### config.mk
export PLATFORM = asap7
export DESIGN_NAME = cnn_kernel_bias_loader
export DESIGN_NICKNAME = d
export VERILOG_FILES = /design/src/rtl/cnn_kernel_bias_loader.sv
export SDC_FILE = /design/constraint.sdc
export NUM_CORES = 1
export LEC_CHECK = 0
export ABC_AREA = 1
export BUFFER_PORTS_ARGS = -buffer_cell BUFx3_ASAP7_75t_R
export CORE_MARGIN = 1
export CORE_UTILIZATION = 55
export CORNER = BC
export CTS_CLUSTER_DIAMETER = 50
export DETAILED_ROUTE_END_ITERATION = 10
export PLACE_DENSITY = 0.94
export SETUP_SLACK_MARGIN = 15.0
export SYNTH_ARGS = -nofsm -noshare
export SYNTH_HDL_FRONTEND = slang
export SYNTH_SLANG_ARGS = --single-unit
### constraint.sdc
# times in ps, capacitances in fF
create_clock -name i_clock -period 486 [get_ports i_clock]
set_input_delay 97.2 -clock i_clock [delete_from_list [all_inputs] [get_ports i_clock]]
set_output_delay 97.2 -clock i_clock [all_outputs]
set_load 3 [all_outputs]
### src/rtl/cnn_kernel_bias_loader.sv
// ---------------------------------------------------------------------------
// cnn_kernel_bias_loader
//
// Write-side controller for the CNN kernel/bias BRAM bank array. Accepts a
// valid/ready stream of kernel/bias words and spreads them round-robin across
// KERNEL_BRAM_NUM banks: word k goes to bank (k mod N) at address (k / N).
// Writes are registered (one cycle after the accepting edge). Loading waits
// for the BRAM reset-busy flag to clear and stalls whenever it is raised.
//
// Ports:
//   i_clock             clock for all logic
//   i_reset             asynchronous, active-high reset
//   i_start             one-cycle start request, sampled only in IDLE
//   i_kernel_bias_size  total words to load, sampled with i_start
//   i_bram_reset_busy   OR of all bank reset-busy flags
//   i_valid / i_data    input word stream
//   o_ready             loader accepts a word this cycle (combinational)
//   o_wenable           per-bank write enable
//   o_waddress          per-bank write address
//   o_bram_data         per-bank write data
//   o_busy              high while waiting for BRAM reset or loading
//   o_done              one-cycle pulse after the load completes
//   o_error             one-cycle pulse when a start is rejected (size too big)
//
// State table:
//   state    | meaning
//   IDLE     | waiting for i_start
//   WAIT_RST | size accepted, waiting for BRAM reset-busy to clear
//   LOAD     | accepting words and issuing bank writes
//   DONE     | last write issued; pulses o_done next cycle, back to IDLE
// ---------------------------------------------------------------------------
module cnn_kernel_bias_loader #(
    parameter int DATA_WIDTH                     = 32,
    parameter int KERNEL_BRAM_NUM                = 4,
    parameter int KERNEL_BIAS_BRAM_ADDRESS_WIDTH = 4,
    parameter int KERNEL_BIAS_WIDTH              = 8
) (
    input  logic                                                     i_clock,
    input  logic                                                     i_reset,
    input  logic                                                     i_start,
    input  logic [KERNEL_BIAS_WIDTH-1:0]                             i_kernel_bias_size,
    input  logic                                                     i_bram_reset_busy,
    input  logic                                                     i_valid,
    input  logic [DATA_WIDTH-1:0]                                    i_data,
    output logic                                                     o_ready,
    output logic [KERNEL_BRAM_NUM-1:0]                               o_wenable,
    output logic [KERNEL_BRAM_NUM-1:0][KERNEL_BIAS_BRAM_ADDRESS_WIDTH-1:0] o_waddress,
    output logic [KERNEL_BRAM_NUM-1:0][DATA_WIDTH-1:0]               o_bram_data,
    output logic                                                     o_busy,
    output logic                                                     o_done,
    output logic                                                     o_error
);

    localparam int BANK_SHIFT = $clog2(KERNEL_BRAM_NUM);
    localparam int unsigned CAPACITY =
        KERNEL_BRAM_NUM << KERNEL_BIAS_BRAM_ADDRESS_WIDTH;

    typedef enum logic [1:0] {
        S_IDLE     = 2'd0,
        S_WAIT_RST = 2'd1,
        S_LOAD     = 2'd2,
        S_DONE     = 2'd3
    } state_t;

    state_t                                state;
    state_t                                state_next;
    logic [KERNEL_BIAS_WIDTH-1:0]          counter;
    logic [KERNEL_BIAS_WIDTH-1:0]          size_q;

    logic                                  accept;
    logic                                  last_word;
    logic                                  size_zero;
    logic                                  size_oversize;
    logic                                  start_ok;
    logic                                  start_reject;
    logic [BANK_SHIFT-1:0]                 wr_bank;
    logic [KERNEL_BIAS_BRAM_ADDRESS_WIDTH-1:0] wr_addr;

    assign o_ready   = (state == S_LOAD) && !i_bram_reset_busy;
    assign accept    = i_valid && o_ready;
    assign last_word = (counter == (size_q - KERNEL_BIAS_WIDTH'(1)));

    assign size_zero     = (i_kernel_bias_size == '0);
    // Compare at 32 bits so capacities wider than the size port still work.
    assign size_oversize = 32'(i_kernel_bias_size) > CAPACITY;
    assign start_ok      = (state == S_IDLE) && i_start && !size_zero && !size_oversize;
    assign start_reject  = (state == S_IDLE) && i_start && size_oversize;

    // Round-robin interleave: low counter bits pick the bank, the rest the row.
    assign wr_bank = counter[BANK_SHIFT-1:0];
    assign wr_addr = KERNEL_BIAS_BRAM_ADDRESS_WIDTH'(counter >> BANK_SHIFT);

    // -----------------------------------------------------------------------
    // State register
    // -----------------------------------------------------------------------
    always_ff @(posedge i_clock or posedge i_reset) begin
        if (i_reset) begin
            state <= S_IDLE;
        end else begin
            state <= state_next;
        end
    end

    // -----------------------------------------------------------------------
    // Next-state logic
    // -----------------------------------------------------------------------
    always_comb begin
        state_next = state;
        case (state)
            S_IDLE: begin
                if (i_start) begin
                    if (size_zero) begin
                        state_next = S_DONE;
                    end else if (!size_oversize) begin
                        state_next = S_WAIT_RST;
                    end
                end
            end
            S_WAIT_RST: begin
                if (!i_bram_reset_busy) begin
                    state_next = S_LOAD;
                end
            end
            S_LOAD: begin
                if (accept && last_word) begin
                    state_next = S_DONE;
                end
            end
            S_DONE: begin
                state_next = S_IDLE;
            end
            default: begin
                state_next = S_IDLE;
            end
        endcase
    end

    // -----------------------------------------------------------------------
    // Word counter and latched size
    // -----------------------------------------------------------------------
    always_ff @(posedge i_clock or posedge i_reset) begin
        if (i_reset) begin
            counter <= '0;
            size_q  <= '0;
        end else begin
            if (start_ok) begin
                counter <= '0;
                size_q  <= i_kernel_bias_size;
            end else if (accept) begin
                counter <= counter + KERNEL_BIAS_WIDTH'(1);
            end
        end
    end

    // -----------------------------------------------------------------------
    // Bank write port. Only the targeted bank changes; the others keep their
    // last address/data so idle banks do not toggle.
    // -----------------------------------------------------------------------
    always_ff @(posedge i_clock or posedge i_reset) begin
        if (i_reset) begin
            o_wenable   <= '0;
            o_waddress  <= '0;
            o_bram_data <= '0;
        end else begin
            o_wenable <= '0;
            if (accept) begin
                o_wenable[wr_bank]   <= 1'b1;
                o_waddress[wr_bank]  <= wr_addr;
                o_bram_data[wr_bank] <= i_data;
            end
        end
    end

    // -----------------------------------------------------------------------
    // Status outputs. o_busy follows the state it will be in after this edge
    // so that it lines up with the state register rather than lagging it.
    // -----------------------------------------------------------------------
    always_ff @(posedge i_clock or posedge i_reset) begin
        if (i_reset) begin
            o_busy  <= 1'b0;
            o_done  <= 1'b0;
            o_error <= 1'b0;
        end else begin
            o_busy  <= (state_next == S_WAIT_RST) || (state_next == S_LOAD);
            o_done  <= (state == S_DONE);
            o_error <= start_reject;
        end
    end

endmodule

# == After elaboration in Yosys (flattened, before gate mapping) ==
# Cells that the tools add are included.
# word_totals
regBits,169
latchBits,0
mem_bits_rw,0
rom_bits,0
in_bits,45
output_inout_bits,152
elab_cells,58
memories,0
# op_classes
addsub,2
multipliers,0
n_div,0
n_lt_le_gt_ge,3
eq_ne,6
n_shift,0
n_mux,17
bitwise_logic,0
n_reduce_logical,15
# ops
op,count
$bwmux 128,1
$demux 32 s2,1
$mux 32,1
$bwmux 16,1
$mux 8,2
$mux 2,5
$add 8x1->8 const B,1
$demux 4 s2,1
$eq 8x8->1,1
$gt 8x7->1 const B,1
$logic_and 1x1->1,8
$logic_not 8->1,1
$mux 4,2
$pmux 2 s4,1
$sub 8x1->8 const B,1
$eq 2x2->1 const B,3
$eq 2x1->1 const B,2
$logic_not 1->1,3
$lt 2x3->1 const B,1
$demux 1 s2,1
$ge 2x1->1 const B,1
$logic_not 2->1,1
$reduce_bool 2->1,1
$logic_or 1x1->1,1
$mux 1,1

# == Longest topological paths before layout ==
# Gate-level depths: netlist of the first run.
# depth
ltp_word,8
depth_mapped,11
ltp_nobuf,10

# == Worst setup path after synthesis of the first run ==
# No wires, ideal clock.
# synth_path
kind,in2reg
startpoint,input i_bram_reset_busy
endpoint,register o_waddress[7] (netlist bit)
setup_time_ps,14.8
arrival_time_ps,238.0
t_required_ps,471.2
slack_ps,233.2
cell_stages,8
path_buffers,3
path_cell_list,INVx1 NAND2x1 NOR3x1 BUFx6f AND3x1 BUFx3 BUFx2 AO21x1
# synth_between
elab_chain_len,3
# synth_lines
element,line,text
"start, declared",42,"input logic i_bram_reset_busy,"
$logic_not 1->1,n/a,
$logic_and 1x1->1,79,assign o_ready = (state == S_LOAD) && !i_bram_reset_busy;
$logic_and 1x1->1,80,assign accept = i_valid && o_ready;
"end signal, assigned by index",168,o_waddress[wr_bank] <= wr_addr;
"end, declared",47,"output logic [KERNEL_BRAM_NUM-1:0][KERNEL_BIAS_BRAM_ADDRESS_WIDTH-1:0] o_waddress,"
# Every way passes these cells.
# A chain may end at the register's enable or synchronous reset.

# == Worst setup path in the final report of the first run ==
# layout_path
startpoint,register state[0]
endpoint,register o_bram_data[49] (netlist bit)
# layout_between
elab_chain_len,3
# layout_lines
element,line,text
"start, declared",65,state_t state;
"start signal, assigned",100,state <= state_next;
$eq 2x2->1,79,
$logic_and 1x1->1,79,
$logic_and 1x1->1,80,
"end signal, assigned by index",169,o_bram_data[wr_bank] <= i_data;
"end, declared",48,"output logic [KERNEL_BRAM_NUM-1:0][DATA_WIDTH-1:0] o_bram_data,"
# Every way passes these cells.

==> insert_results.sql, run 1 <==
INSERT INTO impl_metrics (metric_group, metric, value, unit) VALUES
('clocking', 'cts_post_setup_buffers_inserted', '0', ''),
('global_route', 'pin_count_of_the_biggest_net_entering_global_routing', '81', ''),
('detailed_routing', 'vias', '8126', ''),
('die', 'floorplan.die.height', '16.27', 'µm'),
('critical_path', 'worst_setup_path_start_kind', 'flop', ''),
('power_and_ir_drop', 'internal_power', '1.712', 'mW'),
('power_and_ir_drop', 'total_leakage_power', '64.71', 'nW'),
('synth', 'number_of_flip_flops_and_latches_in_the_synthesized_netlist', '169', ''),
('power_and_ir_drop', 'power_per_cell_area', '19510', 'nW/µm²'),
('place', 'placement.setup.worst_slack', '125.0', 'ps'),
('sta', 'worst_pin_slew', '183.7', 'ps'),
('clocking', 'cts_sinks', '169', ''),
('detailed_routing', 'routed_via_count_divided_by_cell_count', '6.490', ''),
('detailed_routing', 'finalWirelength', '2457', 'µm'),
('sta', 'grt_setup_unrepaired', 'false', ''),
('sta', 'fmax', '3.182', 'GHz'),
('sta', 'drv_slew', '0', ''),
('power_and_ir_drop', 'power_frac_clock', '16.3', '%'),
('synth', 'synth_simple_gate_area_share', '17.46', '%'),
('critical_path', 'worstPathRequired', '533', 'ps'),
('place', 'gpl.final_weighted_congestion', '0.5769', ''),
('detailed_routing', 'drt-m2-wl', '765', 'µm'),
('final_layout', 'final_net_count', '1181', ''),
('clocking', 'clk_path_buf_depth', '2', ''),
('power_and_ir_drop', 'seqPwrFrac', '37.7', '%'),
('global_route', 'tot_gr_track_use', '11.40', '%'),
('power_and_ir_drop', 'p_sw_share', '38.28', '%'),
('synth', 'number_of_library_cell_types_mapped_by_synthesis', '27', ''),
('clocking', 'clk_transition_reported_paths', '14', 'ps'),
('detailed_routing', 'drc_errors', '0', ''),
('clocking', 'root_buffer', 'BUFx4', ''),
('die', 'placement_rows', '52', ''),
('run_status', 'run_status', 'finished clean', ''),
('final_layout', 'layout-drive-gt1-share', '22.74', '%'),
('global_route', 'grt.overflow.total', '0', ''),
('detailed_routing', 'dr_wl_m4', '300', 'µm'),
('critical_path', 'critical_path_cell_with_the_highest_stage_delay', 'AND3x2', ''),
('critical_path', 'worstPathMaxFanout', '34', ''),
('sta', 'relSlewSlack', '42.58', '%'),
('detailed_routing', 'wire_per_inst', '1.962', 'µm'),
('clocking', 'cts-buffers-inserted', '17', ''),
('detailed_routing', 'firstDrtPassIters', '4', ''),
('die', 'dieWidth', '16.27', 'µm'),
('power_and_ir_drop', 'share_comb_of_total_power', '46.0', '%'),
('die', 'initial_core_util', '56.16', '%'),
('power_and_ir_drop', 'net-switching-power', '1.062', 'mW'),
('die', 'floorplan.io_pins', '197', ''),
('final_layout', 'layout.cells.most_common', 'BUFx3', ''),
('critical_path', 'endpoint_kind', 'flop', ''),
('sta', 'period_needed', '314.2', 'ps'),
('synth', 'synth_adder_area_share', '0', '%'),
('die', 'core-area', '199.4', 'µm²'),
('global_route', 'first_global_vias', '7562', ''),
('clocking', 'cts.repair.resized', '0', ''),
('sta', 'layout_setup_ws', '171.8', 'ps'),
('synth', 'synth_comb_area_leader', 'simple AND/OR/NAND/NOR gates', ''),
('die', 'fp.dieArea', '264.6', 'µm²'),
('sta', 'finalCritPeriodShare', '64.66', '%'),
('synth', 'syn_avg_cell_area', '0.1430', 'µm²'),
('global_route', 'first_pass_grt_wire_length', '3865', 'µm'),
('critical_path', 'timing.setup.critical_path_class', 'flop to flop', ''),
('job', 'cap_violations', '0', ''),
('final_layout', 'area_growth', '27.03', '%'),
('critical_path', 'critical_path.cell_chain', 'NAND2x1, NOR3x1, BUFx3, AND3x2, BUFx6f, NOR2x1, AO21x1', ''),
('detailed_routing', 'drtAntennaViolNets', '0', ''),
('critical_path', 'arrival', '361', 'ps'),
('power_and_ir_drop', 'vdd_ir_max', '5843', 'µV'),
('sta', 'tns', '0', 'ps'),
('min_path', 'hold_path.class', 'flop to flop', ''),
('place', 'dp_hpwl', '1829', 'µm'),
('final_layout', 'most-common-layout-cells', '204 x BUFx3, 174 x INVx1, 169 x DFFASRHQNx1, 169 x TIEHIx1, 157 x AO21x1', '');
==> worst max-delay path: cells and delay by family (launching register included) <==
family	cells	cell delay, ps
flip-flops	1	58
AND/OR/NAND/NOR	4	128
buffers and inverters	2	82
AO/OA/AOI/OAI	1	14
==> cells by family after synthesis <==
family / after synthesis
xor gates and xnor gates: 5
and+or+nand+nor: 214
AOI/OAI and AO/OA: 177
buffers and inverters: 217
DFF: 169
other: 1
==> state kept, by name, indices dropped and copies added (netlist names) <==
| signal | cells |
|---|---|
| o_bram_data | 128 |
| o_waddress | 16 |
| counter | 8 |
| size_q | 8 |
| o_wenable | 4 |
| state | 2 |
| o_busy | 1 |
| o_done | 1 |
| o_error | 1 |
==> path summary, 6_finish.rpt <==
| path | from | end | slack, ps | cells after the start |
|---|---|---|---|---|
| setup / recovery | state[0]$_DFF_PP0_ | o_bram_data[49]$_DFFE_PP0P_ | 172 | 7 |
| hold / removal | size_q[7]$_DFFE_PP0P_ | size_q[7]$_DFFE_PP0P_ | 45 | 1 |
| setup reg to reg | state[0]$_DFF_PP0_ | o_bram_data[49]$_DFFE_PP0P_ | 172 | 7 |
| hold reg to reg | size_q[7]$_DFFE_PP0P_ | size_q[7]$_DFFE_PP0P_ | 45 | 1 |
| max in group asynchronous | i_reset | o_bram_data[2]$_DFFE_PP0P_ | 304 | 3 |
| min in group asynchronous | i_reset | o_wenable[2]$_DFF_PP0_ | 73 | 2 |
==> cell type report <==
type	instances	area [µm²]
clock buffer	20	3.951
clock inverter	11	1.268
fill	867	57.15
inverter	176	7.786
multi-input combinational	396	36.46
sequential	169	64.06
tap	104	3.033
tie	169	7.392
timing repair buffer	207	18.28
==> cell usage after synthesis <==
| master | number | area (µm²) |
|---|---|---|
| AOI21x1 | 3 | 0.3499 |
| XOR2x1 | 1 | 0.1750 |
| DFFASRHQNx1 | 169 | 64.06 |
| BUFx3 | 8 | 0.6998 |
| AND4x1 | 2 | 0.2041 |
| TIEHIx1 | 1 | 0.04374 |
| NOR3x1 | 1 | 0.1604 |
| NAND3x1 | 4 | 0.6415 |
| OA21x2 | 4 | 0.4082 |
| INVx1 | 175 | 7.655 |
| AND3x1 | 40 | 3.499 |
| OR2x4 | 1 | 0.1166 |
| NAND2x1 | 15 | 1.312 |
| BUFx2 | 24 | 1.750 |
| BUFx4f | 3 | 0.3499 |
| NOR2x2 | 3 | 0.4374 |
| XNOR2x2 | 2 | 0.3208 |
| BUFx6f | 6 | 0.8748 |
| AND2x2 | 2 | 0.1750 |
| AOI211x1 | 1 | 0.1750 |
| NAND2x2 | 4 | 0.5832 |
| OAI21x1 | 11 | 1.283 |
| AO21x1 | 157 | 13.73 |
| NOR2x1 | 142 | 12.42 |
| XOR2x2 | 2 | 0.3208 |
| OA211x2 | 1 | 0.1166 |
| INVx5 | 1 | 0.1021 |
==> per-stage QoR <==
step / cell area (µm²) / hold slack (ps) / cells / power [mW]
CTS: 142.2 / 44.26 / 1252 / 2.777
global placement: 137.0 / 43.26 / 1221 / 2.298
global route: 142.2 / 43.41 / 1252 / 2.851
finish: 142.2 / 44.81 / 1252 / 2.775
floorplan: 119.3 / 41.50 / 951 / 1.898
detailed placement: 137.0 / 43.85 / 1221 / 2.325
==> power groups by stage <==
| stage | combinational [mW] | clock, mW | sequential (mW) |
|---|---|---|---|
| 2_1_floorplan | 0.881 | 0 | 1.02 |
| 3_5_place_dp | 1.27 | 0 | 1.05 |
| 3_3_place_gp | 1.25 | 0 | 1.05 |
| 5_1_grt | 1.33 | 0.468 | 1.06 |
| 4_1_cts | 1.28 | 0.454 | 1.04 |
| 6_report | 1.28 | 0.454 | 1.05 |
==> metal layers <==
metal  vias to the layer above  part of all wire (%)  GRT usage, %
M1                        2905                     -             -
M2                        4346                    31         24.80
M3                         730                    52         24.23
M4                         145                    12         3.214
M5                           0                   4.8         3.553
M6                           0                     0             0
M7                           -                     0             0
Power figures use the tool's default switching activity.
==> run 2: changes to the inputs <==
Clock period 486 ps to 290 ps, I/O delays scaled along.
==> run 2 against run 1 <==
Hold slack worse by 41 ps. Count of clock-buffer cells in the layout did not move. Clock skew is 1.0 ps higher. Power is 69% higher. Final area increased by 0.99%. Sequential share of layout area decreased by 0.44 points. Critical path depth unchanged. Combinational power rose by 67%. Critical path type unchanged.
==> insert_results.sql, run 2 (synthesis gave the netlist of run 1 again) <==
INSERT INTO impl_metrics (metric_group, metric, value, unit) VALUES
('run_status', 'run_status', 'finished clean', ''),
('final_layout', 'antenna_cells', '0', ''),
('detailed_routing', 'drtAntennaViolNets', '0', ''),
('critical_path', 'endpoint', 'o_bram_data[64]$_DFFE_PP0P_', ''),
('final_layout', 'layout.cells.most_common', 'BUFx3', ''),
('critical_path', 'endpoint_kind', 'flop', ''),
('critical_path', 'timing.rr.start', 'state[0]$_DFF_PP0_', ''),
('clocking', 'clk_path_buf_depth', '2', ''),
('job', 'cap_violations', '0', ''),
('clocking', 'root_buffer', 'BUFx4', ''),
('place', 'placed_cells', '1226', ''),
('detailed_routing', 'drc_errors', '0', ''),
('place', 'io_buffer_count', '196', ''),
('final_layout', 'postLayoutCoreUtil', '72.05', '%'),
('clocking', 'cts_max_level', '4', ''),
('sta', 'grt_setup_unrepaired', 'false', ''),
('place', 'dp_hpwl', '1783', 'µm'),
('final_layout', 'area_growth', '28.29', '%'),
('power_and_ir_drop', 'total_leakage_power', '65.70', 'nW'),
('power_and_ir_drop', 'power_per_cell_area', '32560', 'nW/µm²'),
('die', 'placement_rows', '52', ''),
('place', 'gpl.final_weighted_congestion', '0.5667', ''),
('detailed_routing', 'firstDrtPassIters', '4', ''),
('clocking', 'clk_transition_reported_paths', '16', 'ps'),
('final_layout', 'final_net_count', '1186', ''),
('global_route', 'globalRoute.busiestLayer', 'M2', ''),
('sta', 'finalCritPeriodShare', '85.83', '%'),
('die', 'floorplan.die.height', '16.27', 'µm'),
('global_route', 'first_global_vias', '7456', ''),
('sta', 'tns', '0', 'ps'),
('sta', 'worst_pin_slew', '110.0', 'ps'),
('clocking', 'cts_tree', 'done', ''),
('critical_path', 'arrival', '296', 'ps'),
('global_route', 'grt_use_m2', '24.69', '%'),
('global_route', 'globalRoutem3Util', '23.75', '%'),
('sta', 'period_needed', '248.9', 'ps'),
('critical_path', 'rr_endpoint', 'o_bram_data[64]$_DFFE_PP0P_', ''),
('sta', 'fmax', '4.018', 'GHz'),
('final_layout', 'post_layout_nonfiller_instances', '1258', ''),
('critical_path', 'timing.setup.critical_path_class', 'flop to flop', ''),
('detailed_routing', 'wire_per_inst', '1.947', 'µm'),
('final_layout', 'multi_input_gate_area_in_the_final_layout', '36.60', 'µm²'),
('global_route', 'tot_gr_track_use', '11.31', '%'),
('final_layout', 'most-common-layout-cells', '205 x BUFx3, 174 x INVx1, 169 x DFFASRHQNx1, 169 x TIEHIx1, 157 x AO21x1', ''),
('die', 'initial_core_util', '56.16', '%'),
('critical_path', 'worst_r2r_setup_slack', '41', 'ps'),
('final_layout', 'top_regs', 'o_bram_data: 128 flops, o_waddress: 16 flops', ''),
('die', 'dieWidth', '16.27', 'µm'),
('final_layout', 'fill_cells', '920', ''),
('clocking', 'cts_post_setup_buffers_inserted', '0', ''),
('power_and_ir_drop', 'vdd_ir_max', '8922', 'µV'),
('sta', 'relSlewSlack', '65.61', '%'),
('final_layout', 'max_ffs_per_register', '128', ''),
('detailed_routing', 'routed_via_count_divided_by_cell_count', '6.321', ''),
('clocking', 'cts_sinks', '169', ''),
('sta', 'number_of_hold_violations_in_the_final_report', '0', ''),
('global_route', 'pin_count_of_the_biggest_net_entering_global_routing', '62', ''),
('critical_path', 'worst_setup_path_start_kind', 'flop', ''),
('detailed_routing', 'drt-initial-drc-count', '214', ''),
('die', 'core-area', '199.4', 'µm²'),
('critical_path', 'worstRegToRegCells', '7', ''),
('detailed_routing', 'vias', '7952', ''),
('clocking', 'insertion_delay', '64', 'ps'),
('final_layout', 'largest-register', 'o_bram_data', ''),
('detailed_routing', 'finalWirelength', '2449', 'µm'),
('critical_path', 'worstPathMaxFanout', '28', ''),
('die', 'fp.dieArea', '264.6', 'µm²'),
('critical_path', 'worstSetupStartpoint', 'state[0]$_DFF_PP0_', ''),
('sta', 'drv_slew', '0', ''),
('die', 'floorplan.io_pins', '197', ''),
('final_layout', 'layout-drive-gt1-share', '23.22', '%'),
('min_path', 'hold_path.class', 'primary input to asynchronous set/reset pin', ''),
('sta', 'fin_worst_hold_slack', '3.636', 'ps'),
('global_route', 'gr-usage-m4', '3.527', '%'),
('sta', 'fin_worst_skew', '5.799', 'ps'),
('global_route', 'grt.overflow.total', '0', ''),
('final_layout', 'seq_area', '64.06', 'µm²'),
('sta', 'setup_viol', '0', ''),
('global_route', 'first_pass_grt_wire_length', '3805', 'µm'),
('clocking', 'cts-buffers-inserted', '17', ''),
('critical_path', 'worstPathRequired', '337', 'ps');
run 2: changes by cell type in the layout (fill, tap and decap cells not counted):
cell,delta
CKINVDCx5p33,+1
CKINVDCx6p67,+1
INVx4,-3
NOR3x1,-1
INVx5,+2
BUFx3,+1
NOR3x2,+1
BUFx6f,+4
run 2: worst min path at each step:
stage                                      from                          end  slack (ps)  cells past startpoint
after detailed placement  size_q[7]$_DFFE_PP0P_        size_q[7]$_DFFE_PP0P_          44                      1
final                                   i_reset  o_bram_data[15]$_DFFE_PP0P_           4                      2
after CTS                               i_reset       o_wenable[2]$_DFF_PP0_           4                      2
after global routing                    i_reset  o_bram_data[15]$_DFFE_PP0P_           2                      2
after global placement    size_q[7]$_DFFE_PP0P_        size_q[7]$_DFFE_PP0P_          43                      1
after floorplan           size_q[7]$_DFFE_PP0P_        size_q[7]$_DFFE_PP0P_          41                      1
run 2: power by group:
part	internal [mW]	switching [mW]
Combinational	1.05	1.09
Sequential	1.42	0.332
Clock	0.412	0.375
run 2: per-stage QoR:
| stage | setup WS, ps | cell area, µm² | power, mW |
|---|---|---|---|
| after CTS | 36.82 | 143.5 | 4.679 |
| after floorplan | 76.40 | 119.3 | 3.174 |
| after global placement | 34.75 | 137.7 | 3.860 |
| final | 41.09 | 143.7 | 4.677 |
| after detailed placement | 30.61 | 137.7 | 3.900 |
| after global routing | 32.24 | 143.7 | 4.811 |
run 2: cell type report:
class | instances | share of cell area (%)
inverters | 176 | 5.420
clock inverters | 12 | 1.309
tie cells | 169 | 5.146
clock buffers | 20 | 2.750
well taps | 104 | 2.111
flip-flops and latches | 169 | 44.60
repair buffers | 212 | 13.19
multi-input cells | 396 | 25.47
run 2: critical path, stage by stage, from the launching register on:
cell and delay [ps]:
DFFASRHQNx1 59, NAND2x1 29, NOR3x2 25, NAND2x2 19, NOR2x2 31, BUFx6f 34, NOR2x1 11, AO21x1 14
run 2: per-layer routing:
layer	part of all wire, %	wire length [µm]	up-vias
M7	0	0	-
M6	0	0	0
M5	4.9	120	0
M4	13	320	136
M3	51	1242	667
M2	31	766	4235
M1	-	-	2914
run 2: repair_timing:
item / CTS / global route
hold buffers: 0 / 0
resized for setup: 0 / 1
setup endpoints to repair: 0 / 5
==> run 3: changes to the inputs <==
Settings changed: CORE_UTILIZATION 55 to 31, CTS_CLUSTER_DIAMETER 50 to 30, PLACE_DENSITY 0.94 to 0.64.
Clock period 290 ps to 260 ps, I/O delays scaled along.
==> run 3 against run 2 <==
Clock power is 9.5% higher. Combinational power is 13% higher. Fmax is 11% higher. Final area is 2.7% higher. Non-clock buffer count is 48 higher. Via count is 1.3% higher. Largest power group unchanged.
==> insert_results.sql, run 3 (synthesis gave the netlist of run 1 again) <==
INSERT INTO impl_metrics (metric_group, metric, value, unit) VALUES
('run_status', 'run_status', 'finished clean', ''),
('global_route', 'grt_use_m2', '16.23', '%'),
('clocking', 'cts_post_setup_buffers_inserted', '0', ''),
('global_route', 'first_pass_grt_wire_length', '4031', 'µm'),
('die', 'fp.dieArea', '441.2', 'µm²'),
('critical_path', 'worstPathRequired', '310', 'ps'),
('detailed_routing', 'drt-initial-drc-count', '191', ''),
('die', 'floorplan.io_pins', '197', ''),
('sta', 'worst_pin_slew', '111.0', 'ps'),
('die', 'core-area', '358.2', 'µm²'),
('clocking', 'cts_tree', 'done', ''),
('critical_path', 'endpoint_kind', 'flop', ''),
('detailed_routing', 'vias', '8053', ''),
('clocking', 'cts_sinks', '169', ''),
('clocking', 'cts.hold.buffers_added', '30', ''),
('critical_path', 'arrival', '273', 'ps'),
('critical_path', 'critical_path.cell_chain', 'NAND2x2, NOR2x2, NAND2x2, NOR2x2, NAND2x2, NAND3x1, NAND2x1, NAND2x1, OAI21x1, XOR2x1', ''),
('global_route', 'tot_gr_track_use', '7.318', '%'),
('critical_path', 'worst_setup_path_start_kind', 'flop', ''),
('final_layout', 'most-common-layout-cells', '215 x BUFx3, 174 x INVx1, 169 x DFFASRHQNx1, 169 x TIEHIx1, 157 x AO21x1', ''),
('clocking', 'cts_max_level', '4', ''),
('final_layout', 'max_ffs_per_register', '128', ''),
('final_layout', 'final_net_count', '1234', ''),
('die', 'initial_core_util', '31.26', '%'),
('place', 'gpl.final_weighted_congestion', '0.5445', ''),
('detailed_routing', 'drtAntennaViolNets', '0', ''),
('clocking', 'clk_path_buf_depth', '2', ''),
('final_layout', 'layout.cells.most_common', 'BUFx3', ''),
('min_path', 'hold_path.class', 'primary input to flop', ''),
('detailed_routing', 'finalWirelength', '2627', 'µm'),
('die', 'floorplan.die.height', '21.01', 'µm'),
('sta', 'drv_slew', '0', ''),
('power_and_ir_drop', 'power_per_cell_area', '35320', 'nW/µm²'),
('detailed_routing', 'firstDrtPassIters', '4', ''),
('global_route', 'grt.overflow.total', '0', ''),
('global_route', 'pin_count_of_the_biggest_net_entering_global_routing', '43', ''),
('detailed_routing', 'routed_via_count_divided_by_cell_count', '6.005', ''),
('global_route', 'globalRoute.busiestLayer', 'M2', ''),
('final_layout', 'top_regs', 'o_bram_data: 128 flops, o_waddress: 16 flops', ''),
('sta', 'relSlewSlack', '65.31', '%'),
('critical_path', 'maximum_single_stage_delay_on_the_critical_path', '66', 'ps'),
('critical_path', 'worstPathMaxFanout', '6', ''),
('sta', 'number_of_hold_violations_in_the_final_report', '0', ''),
('job', 'cap_violations', '0', ''),
('sta', 'fin_worst_hold_slack', '5.436', 'ps'),
('sta', 'tns', '0', 'ps'),
('power_and_ir_drop', 'total_leakage_power', '68.18', 'nW'),
('final_layout', 'fill_cells', '1790', ''),
('final_layout', 'area_growth', '31.72', '%'),
('power_and_ir_drop', 'vdd_ir_max', '5993', 'µV'),
('global_route', 'first_global_vias', '7570', ''),
('clocking', 'cts-buffers-inserted', '17', ''),
('final_layout', 'largest-register', 'o_bram_data', ''),
('clocking', 'root_buffer', 'BUFx4', ''),
('die', 'placement_rows', '70', ''),
('die', 'dieWidth', '21.01', 'µm'),
('place', 'io_buffer_count', '196', ''),
('critical_path', 'critical_path_cell_with_the_highest_stage_delay', 'DFFASRHQNx1', ''),
('critical_path', 'timing.setup.critical_path_class', 'flop to flop', ''),
('final_layout', 'antenna_cells', '0', ''),
('place', 'placement.setup.worst_slack', '18.99', 'ps'),
('sta', 'finalCritPeriodShare', '85.98', '%'),
('sta', 'fin_worst_skew', '4.429', 'ps'),
('sta', 'layout_setup_ws', '36.44', 'ps'),
('global_route', 'gr-usage-m4', '2.353', '%'),
('sta', 'setup_viol', '0', ''),
('clocking', 'clk_transition_reported_paths', '13', 'ps'),
('detailed_routing', 'wire_per_inst', '1.959', 'µm'),
('critical_path', 'critical-path-top-delay-family', 'simple AND/OR/NAND/NOR gates', ''),
('place', 'dp_hpwl', '1908', 'µm'),
('final_layout', 'layout-drive-gt1-share', '26.14', '%'),
('critical_path', 'critical_path.most_common_cell', 'NAND2x2', ''),
('sta', 'grt_setup_unrepaired', 'false', ''),
('sta', 'fmax', '4.473', 'GHz'),
('sta', 'period_needed', '223.6', 'ps'),
('clocking', 'cts.repair.resized', '0', ''),
('global_route', 'globalRoutem3Util', '14.92', '%'),
('detailed_routing', 'drc_errors', '0', ''),
('clocking', 'insertion_delay', '64', 'ps'),
('critical_path', 'critical_path_buf_inv_count', '0', '');
-- run 3: cell count changes in the layout (fill, tap and decap cells not counted), moves of 2 or more --
cell,delta
BUFx2,+37
BUFx3,+10
CKINVDCx6p67,-2
INVx4,+3
-- run 3: routing by layer --
layer,wire length [µm],vias to the layer above
M1,-,3011
M2,1004,4466
M3,1285,441
M4,219,135
M5,118,0
M6,0,0
M7,0,-
-- run 3: layout make-up --
class / count / area [µm²] / share of cell area, %
Tap cell: 140 / 4.082 / 2.768
Timing Repair Buffer: 260 / 22.67 / 15.37
Clock buffer: 20 / 4.010 / 2.718
Inverter: 176 / 7.786 / 5.279
Tie cell: 169 / 7.392 / 5.012
Sequential cell: 169 / 64.06 / 43.44
Clock inverter: 11 / 1.021 / 0.6920
Multi-Input combinational cell: 396 / 36.46 / 24.72
-- run 3: report_power, final --
group / total (mW) / internal (mW) / switching (mW)
Clock: 0.862 / 0.460 / 0.402
Combinational: 2.42 / 1.19 / 1.23
Sequential: 1.92 / 1.58 / 0.341
-- run 3: worst reg2reg max path, stage delays in order (launching register included) --
cell and delay, ps:
DFFASRHQNx1 66, NAND2x2 22, NOR2x2 13, NAND2x2 17, NOR2x2 14, NAND2x2 15
NAND3x1 10, NAND2x1 11, NAND2x1 9, OAI21x1 15, XOR2x1 18
-- run 3: final timing paths --
kind | end | from | depth (start not counted) | slack [ps]
max | o_busy$_DFF_PP0_ | size_q[1]$_DFFE_PP0P_ | 10 | 36
min | o_bram_data[8]$_DFFE_PP0P_ | i_data[8] | 2 | 5
max reg2reg | o_busy$_DFF_PP0_ | size_q[1]$_DFFE_PP0P_ | 10 | 36
min reg2reg | size_q[7]$_DFFE_PP0P_ | size_q[7]$_DFFE_PP0P_ | 1 | 44
max in group asynchronous | o_bram_data[37]$_DFFE_PP0P_ | i_reset | 3 | 181
min in group asynchronous | o_waddress[7]$_DFFE_PP0P_ | i_reset | 2 | 6
-- run 3: per-stage QoR --
| stage | utilization [%] | area [µm²] | instances | power (mW) |
|---|---|---|---|---|
| 2_1_floorplan | - | 119.3 | 951 | 3.540 |
| 3_3_place_gp | 39.02 | 139.8 | 1273 | 4.352 |
| 3_5_place_dp | 39.02 | 139.8 | 1273 | 4.371 |
| 4_1_cts | 41.03 | 147.0 | 1334 | 5.245 |
| 5_1_grt | 41.17 | 147.5 | 1341 | 5.390 |
| 6_report | 41.17 | 147.5 | 1341 | 5.209 |
